File: src/rtl/muldiv_pkg.sv
// Shared encodings for the iterative multiply/divide unit that owns HI/LO.
package muldiv_pkg;

  localparam int WIDTH = 32;

  typedef enum logic [1:0] {
    OP_MULT  = 2'b00,
    OP_MULTU = 2'b01,
    OP_DIV   = 2'b10,
    OP_DIVU  = 2'b11
  } op_e;

  typedef enum logic [1:0] {
    ST_IDLE = 2'b00,
    ST_CALC = 2'b01,
    ST_FIX  = 2'b10
  } state_e;

endpackage

File: src/rtl/muldiv_step.sv
// One radix-2 iteration on unsigned magnitudes: shift-add multiply or restoring divide.
module muldiv_step #(
  parameter int WIDTH = 32
) (
  input  logic             is_div,
  input  logic [WIDTH-1:0] hi,
  input  logic [WIDTH-1:0] lo,
  input  logic [WIDTH-1:0] b,
  output logic [WIDTH-1:0] hi_nxt,
  output logic [WIDTH-1:0] lo_nxt
);

  logic [WIDTH:0]   sum;
  logic [WIDTH:0]   shifted;
  logic [WIDTH-1:0] rem_sub;
  logic             fits;

  always_comb begin
    sum     = {1'b0, hi} + (lo[0] ? {1'b0, b} : '0);
    shifted = {hi, lo[WIDTH-1]};
    fits    = (shifted >= {1'b0, b});
    // When the trial subtract fits, the true difference is below b, so W bits suffice.
    rem_sub = shifted[WIDTH-1:0] - b;
    if (is_div) begin
      hi_nxt = fits ? rem_sub : shifted[WIDTH-1:0];
      lo_nxt = {lo[WIDTH-2:0], fits};
    end else begin
      hi_nxt = sum[WIDTH:1];
      lo_nxt = {sum[0], lo[WIDTH-1:1]};
    end
  end

endmodule

File: src/rtl/muldiv_hilo.sv
// Multi-cycle mult/multu/div/divu unit with architectural HI/LO and mthi/mtlo access.
module muldiv_hilo
  import muldiv_pkg::*;
#(
  parameter int WIDTH = muldiv_pkg::WIDTH
) (
  input  logic             clock,
  input  logic             reset,
  input  logic             start,
  input  logic [1:0]       op,
  input  logic [WIDTH-1:0] opa,
  input  logic [WIDTH-1:0] opb,
  input  logic             mthi_en,
  input  logic             mtlo_en,
  input  logic [WIDTH-1:0] wdata,
  output logic             busy,
  output logic             done,
  output logic [WIDTH-1:0] hi_out,
  output logic [WIDTH-1:0] lo_out
);

  localparam int CNT_W = $clog2(WIDTH) + 1;

  state_e             state, state_nxt;
  logic [CNT_W-1:0]   cnt;
  logic               accept;
  logic               signed_op;
  logic               op_is_div;
  logic [WIDTH-1:0]   a_mag, b_mag;

  logic               is_div, neg_q, neg_r, div0;
  logic [WIDTH-1:0]   acc_hi, acc_lo, opb_mag, opa_orig;
  logic [WIDTH-1:0]   step_hi, step_lo;

  logic [2*WIDTH-1:0] prod, prod_fix;
  logic [WIDTH-1:0]   quo_fix, rem_fix, fix_hi, fix_lo;

  function automatic logic [WIDTH-1:0] cond_neg(input logic [WIDTH-1:0] x, input logic neg);
    cond_neg = neg ? (~x + 1'b1) : x;
  endfunction

  assign accept    = (state == ST_IDLE) && start;
  assign signed_op = (op == OP_MULT) || (op == OP_DIV);
  assign op_is_div = (op == OP_DIV) || (op == OP_DIVU);
  // Magnitude of the most-negative value wraps to itself, which is correct as unsigned.
  assign a_mag     = cond_neg(opa, signed_op & opa[WIDTH-1]);
  assign b_mag     = cond_neg(opb, signed_op & opb[WIDTH-1]);
  assign busy      = (state != ST_IDLE);

  always_comb begin
    state_nxt = state;
    case (state)
      ST_IDLE: if (start) state_nxt = ST_CALC;
      ST_CALC: if (cnt == '0) state_nxt = ST_FIX;
      ST_FIX:  state_nxt = ST_IDLE;
      default: state_nxt = ST_IDLE;
    endcase
  end

  always_ff @(posedge clock) begin
    if (reset) begin
      state <= ST_IDLE;
      cnt   <= '0;
      done  <= 1'b0;
    end else begin
      state <= state_nxt;
      done  <= (state == ST_FIX);
      if (accept) begin
        cnt <= CNT_W'(WIDTH - 1);
      end else if ((state == ST_CALC) && (cnt != '0)) begin
        cnt <= cnt - 1'b1;
      end
    end
  end

  // Operand latch and iteration state
  always_ff @(posedge clock) begin
    if (accept) begin
      is_div   <= op_is_div;
      neg_q    <= signed_op & (opa[WIDTH-1] ^ opb[WIDTH-1]);
      neg_r    <= signed_op & op_is_div & opa[WIDTH-1];
      div0     <= op_is_div & (opb == '0);
      opa_orig <= opa;
      opb_mag  <= b_mag;
      acc_hi   <= '0;
      acc_lo   <= a_mag;
    end else if (state == ST_CALC) begin
      acc_hi <= step_hi;
      acc_lo <= step_lo;
    end
  end

  muldiv_step #(.WIDTH(WIDTH)) u_step (
    .is_div (is_div),
    .hi     (acc_hi),
    .lo     (acc_lo),
    .b      (opb_mag),
    .hi_nxt (step_hi),
    .lo_nxt (step_lo)
  );

  // Sign correction applied in FIX
  always_comb begin
    prod     = {acc_hi, acc_lo};
    prod_fix = neg_q ? (~prod + 1'b1) : prod;
    quo_fix  = cond_neg(acc_lo, neg_q);
    rem_fix  = cond_neg(acc_hi, neg_r);
    fix_hi   = prod_fix[2*WIDTH-1:WIDTH];
    fix_lo   = prod_fix[WIDTH-1:0];
    if (is_div && div0) begin
      fix_hi = opa_orig;
      fix_lo = '1;
    end else if (is_div) begin
      fix_hi = rem_fix;
      fix_lo = quo_fix;
    end
  end

  always_ff @(posedge clock) begin
    if (reset) begin
      hi_out <= '0;
      lo_out <= '0;
    end else if (state == ST_FIX) begin
      hi_out <= fix_hi;
      lo_out <= fix_lo;
    end else if ((state == ST_IDLE) && !start) begin
      if (mthi_en) hi_out <= wdata;
      if (mtlo_en) lo_out <= wdata;
    end
  end

endmodule

File: config.mk
export PLATFORM = asap7
export DESIGN_NAME = muldiv_hilo
export DESIGN_NICKNAME = d
export VERILOG_FILES = /design/src/rtl/muldiv_pkg.sv /design/src/rtl/muldiv_step.sv /design/src/rtl/muldiv_hilo.sv
export SDC_FILE = /design/constraint.sdc
export NUM_CORES = 1
export LEC_CHECK = 0
export ABC_AREA = 1
export ABC_CLOCK_PERIOD_IN_PS = 1080
export BUFFER_PORTS_ARGS = -buffer_cell BUFx4_ASAP7_75t_R
export CAP_MARGIN = 20
export CELL_PAD_IN_SITES_DETAIL_PLACEMENT = 2
export CELL_PAD_IN_SITES_GLOBAL_PLACEMENT = 2
export CORE_MARGIN = 1.2
export CORE_UTILIZATION = 42
export CORNER = TC
export CTS_CLUSTER_SIZE = 20
export DETAILED_ROUTE_END_ITERATION = 12
export PLACE_DENSITY_LB_ADDON = 0.25
export SYNTH_ARGS = -nofsm -noshare
export SYNTH_HDL_FRONTEND = slang
export SYNTH_SLANG_ARGS = --single-unit
File: constraint.sdc
# times in ps, capacitances in fF
create_clock -name clock -period 1080 [get_ports clock]
set_input_delay 270 -clock clock [delete_from_list [all_inputs] [get_ports clock]]
set_output_delay 270 -clock clock [all_outputs]
set_load 1 [all_outputs]
After elaboration in Yosys (flattened, before gate mapping)
Cells that the tools add are included.
Storage, ports and cells
  flip-flop bits (word level): 205
  input bits: 103
  output and inout port bits: 66
  word-level logic and storage cells: 89
Operators by class
  add/sub/neg operators: 8
  $lt $le $gt $ge: 1
  equality and inequality tests: 6
  muxes and demuxes: 26
  bitwise gates (word level): 12
  reduce and logical (&&, ||, !) cells: 22
Operators by type and width (count)
  $mux 32: 20
  $add 32x1->32 const B: 4
  $not 32->32: 4
  $add 64x1->64 const B: 1
  $mux 64: 1
  $not 64->64: 1
  $add 32x33->33: 1
  $ge 33x32->1: 1
  $logic_not 32->1: 1
  $sub 32x32->32: 1
  $reduce_bool 2->1: 6
  $mux 5: 2
  $and 1x1->1: 6
  $eq 2x2->1 const B: 3
  $logic_not 6->1: 1
  $reduce_and 2->1: 3
  $reduce_bool 6->1: 1
  $sub 6x1->6 const B: 1
  $logic_and 1x1->1: 4
  $logic_not 2->1: 2
  $mux 2: 2
  $ne 2x2->1 const B: 2
  $pmux 2 s2: 1
  $eq 2x1->1 const B: 1
  other kinds (4): 5

Longest topological paths before layout
  depth after elaboration: 6
  gate-level depth with buffers: 16
  gate-level depth less buffers: 14

Modules after synthesis
Synthesis repeated with hierarchy kept, for this count alone.
Unflattened totals
  cell total of the unflattened synthesis: 3070
  area, all modules: 331.228 um2
Modules (own cells, without submodules)
  muldiv_hilo: instances 1, cells each 1836, area each 208.071 um2, sequential area each 59.778 um2
  muldiv_step: instances 1, cells each 1234, area each 123.157 um2, sequential area each 0.000 um2

Least setup slack after synthesis
OpenSTA, ideal clock, no wires.
  kind: input to register
  start point: input port opb[0]
  end point: register opb_mag[29]
  setup time: 20.0 ps
  arrival time: 534.6 ps
  data required time: 1060.0 ps
  slack: 525.4 ps
  stages on the path: 10
  path buffers: 0
  path through: NOR2x1 -> AND3x1 -> AND4x2 -> NAND3x1 -> NOR2x1 -> NAND2x1 -> NOR2x1 -> NOR2x1 -> XOR2x2 -> AO21x1
On the way
  word-level cells in the longest chain between the ends: 3
Ends and longest elaborated chain
  start, declared: line muldiv_hilo.sv:12  | input logic [WIDTH-1:0] opb,
  $not 32->32: line muldiv_hilo.sv:39  | cond_neg = neg ? (~x + 1'b1) : x;
  $add 32x1->32: line muldiv_hilo.sv:39
  $mux 32: line muldiv_hilo.sv:39
  end signal, assigned: line muldiv_hilo.sv:84  | opb_mag <= b_mag;
  end, declared: line muldiv_hilo.sv:32  | logic [WIDTH-1:0] acc_hi, acc_lo, opb_mag, opa_orig;
Every way passes these cells.
A chain may end at the register's enable or synchronous reset.

Final worst setup path
  start point: register state[0]
  end point: register lo_out[0]
On the way
  word-level cells in the longest chain between the ends: 4
  elaborated cells between the ends (all ways): 7
  classes of those cells: eq/ne (1); mux (1); reduce/logical (5)
Ends and longest elaborated chain
  start, declared: line muldiv_hilo.sv:24  | state_e state, state_nxt;
  start signal, assigned: line muldiv_hilo.sv:66  | state <= state_nxt;
  $logic_not 2->1: line muldiv_hilo.sv:126  | end else if ((state == ST_IDLE) && !start) begin
  $logic_and 1x1->1: line muldiv_hilo.sv:126
  $reduce_bool 2->1 (no source line)
  $reduce_and 2->1 (no source line)
  end signal, assigned: line muldiv_hilo.sv:125  | lo_out <= fix_lo;
  end signal, assigned: line muldiv_hilo.sv:128  | if (mtlo_en) lo_out <= wdata;
  end, declared: line muldiv_hilo.sv:19  | output logic [WIDTH-1:0] lo_out
Parallel ways exist; a longest one is shown, timed or not.

==> results.tsv <==
metric	value	unit
die area	907	sq um
Die Y	30.1	microns
CTS tree	built	
first-pass GRT wire length	15.1	mm
critical path arrival	720	ps
top-area cell type share of the netlist area	0.185	
CTS-repair resized insts	0	
HPWL after detailed placement	8.51	mm
Final Cycle Share	0.597	
NetSw	0.732	mW
post-synthesis register bit count	205	
Clk pwr share	0.136	
Pins Over Slew Limit	10	
DRT Pass-1 Iters	4	
sequential share of power	0.254	
post-synth top area cell	DFFHQNx1	
WL M4	955	microns
total CTS buffers	15	
P_leak	280	nW
Setup-failing EPs final	0	
Fmax achieved	1550	MHz
Core Util, Final	0.447	
Sw Ratio	0.484	
Skew-Pair Late Insertion Delay	91	ps
crit path time final	645	ps
pre-CTS WS	434	ps
CTS Buffer Depth	3	
Chip Width	30.1	microns
CP endpoint kind	register	
largest net degree at the start of global routing	88	
worst setup path class	reg2reg	
Post-route DRC	0	
GP Congestion	0.614	
Core ar.	761	sq um
commonest cells after routing, fill and taps aside	INVx1 (414), NOR2x1 (340), NAND2x1 (294)	
worst relative slew slack	-0.0223	
Synthesis Warnings	1	
final hold violations	0	
Synth Instances	2959	
dpl cell area	334	sq um
# fillers	5255	
area of the mapped netlist	323	sq um
initial DRC count	425	
# diodes	0	
Overall Global Routing Usage	0.136	
outcome	complete, but fails checks	
Initial Util	0.424	
Yosys cell types	48	
failing checks	max-slew violations	
M2 WL	4.68	mm
grt total ovfl	0	
Layout Skew	11.0	ps
reg-to-reg slack, setup	435	ps
slowest CP cell	INVx1	
total wire length	10.5	mm
area delta synth->final	5.54	%
number of H-tree levels	1	
Worst Path Required	1155	ps
Avg Cell Area, Syn	0.109	sq um
startpoint types	register	
Worst Path Max Fanout	86	
Main synth FF type	DFFHQNx1	
syn nets	3064	
nets@finish	3101	
Final ANT Viol Nets	0	
peak supply drop	1.63	mV
commonest non-fill, non-tap cell in the layout	INVx1	
Slew @ Worst Pin	327	ps
Seq/Total Area, Yosys	0.185	
postcts setup bufs	0	
cells along the critical path	INVx1 -> NOR2x1 -> BUFx6f -> INVx2 -> AND2x2 -> BUFx3 -> INVx1 -> OA21x2 -> OA21x2	
Root Driver	BUFx8	
via count	25800	
M3 WL	4.70	mm
routed length per instance	3.22	microns
number of global-route vias before repair	24100	
setup TNS	0	ps
hold buffers post-CTS	0	
top cells by area in the synthesized netlist	DFFHQNx1 (19%), NOR2x1 (9.2%), AOI21x1 (8.5%), NAND2x1 (8.0%), AO21x1 (7.7%)	
CTS Sinks	205	
Via density	7.90	
I/O pin count	169	
RSZ-0062 raised after global routing	false	
clk slew on worst S/H paths	17	ps
Crit path max-delay family	buffers and inverters	
Design Area, Final	341	sq um
Power per Cell Area	4440	nW/um^2
Hold Path Class	reg2reg	
ys async rst share	0	
Top Layer Used	M5	
Port Buf Inserts	168	
Crit path largest cell delay	127	ps
CP bufs+invs	5	
Worst Setup Slack, final	435	ps
P_int	0.780	mW
share of cells above drive strength 1	0.267	
Logic pwr share	0.611	
Max Cap Viol	0	
row count	102	
## final timing paths
kind         startpoint  cells after the start   endpoint
max            state[0]                      9  lo_out[0]
min                div0                      1       div0
max reg2reg    state[0]                      9  lo_out[0]
min reg2reg        div0                      1       div0
## power by group through the flow
stage | sequential (mW) | combinational (mW) | clock, mW
final | 0.384 | 0.923 | 0.205
after global routing | 0.386 | 0.958 | 0.214
after CTS | 0.382 | 0.917 | 0.207
after detailed placement | 0.389 | 0.915 | 0
after global placement | 0.388 | 0.903 | 0
after floorplan | 0.332 | 0.841 | 0
## sequential cells by signal, indices dropped and copies added, names as in the netlist, 2 cells and up
| register | count |
|---|---|
| acc_lo | 32 |
| lo_out | 32 |
| state | 2 |
| opa_orig | 32 |
| cnt | 6 |
| acc_hi | 32 |
| opb_mag | 32 |
| hi_out | 32 |
## cells by family (layout without fill, tap and decap cells)
family | after synthesis | in the layout | synth area share
and+or+nand+nor | 1001 | 1001 | 0.292
xor gates and xnor gates | 178 | 178 | 0.0890
adders and majority gates | 6 | 6 | 0.00289
buffers and inverters | 603 | 648 | 0.105
DFF | 205 | 205 | 0.185
AOI/OAI and AO/OA | 966 | 966 | 0.325
## layout make-up
class | count | area (sq um) | share of cell area
Sequential cell | 205 | 59.8 | 0.176
Clock buffer | 22 | 5.64 | 0.0166
Clock inverter | 3 | 0.408 | 0.00120
Tap cell | 256 | 7.46 | 0.0219
Timing Repair Buffer | 183 | 18.6 | 0.0545
Multi-Input combinational cell | 2151 | 229 | 0.672
Inverter | 440 | 19.7 | 0.0578
## metrics by stage
step                total power [mW]  std cells  hold WS [ps]
detailed placement              1.30       3235          55.4
CTS                             1.51       3260          55.5
global route                    1.56       3260          56.7
finish                          1.51       3260          55.2
floorplan                       1.17       2959          51.3
global placement                1.29       3235          55.8
## metal layers
metal  global-route usage  vias to the layer above
M7                      0                        -
M6                      0                        0
M5                 0.0133                        0
M4                 0.0321                      118
M3                  0.259                     1265
M2                  0.357                    14800
M1                      -                     9612
## synthesized netlist by cell type, types with 13 or more instances
cell type,instances
AND4x1,16
INVx2,20
OR2x2,16
BUFx2,111
OR3x1,45
OA211x2,13
INVx1,419
XOR2x2,141
DFFHQNx1,205
NAND3x1,22
AND3x1,54
NOR2x2,27
NAND2x1,294
XNOR2x2,26
AOI21x1,236
NOR2x1,340
BUFx3,23
NAND2x2,27
AND2x2,127
AOI221x1,26
OAI21x1,197
AO21x1,284
OA21x2,173
No activity file was read; power rests on OpenSTA's default activity.
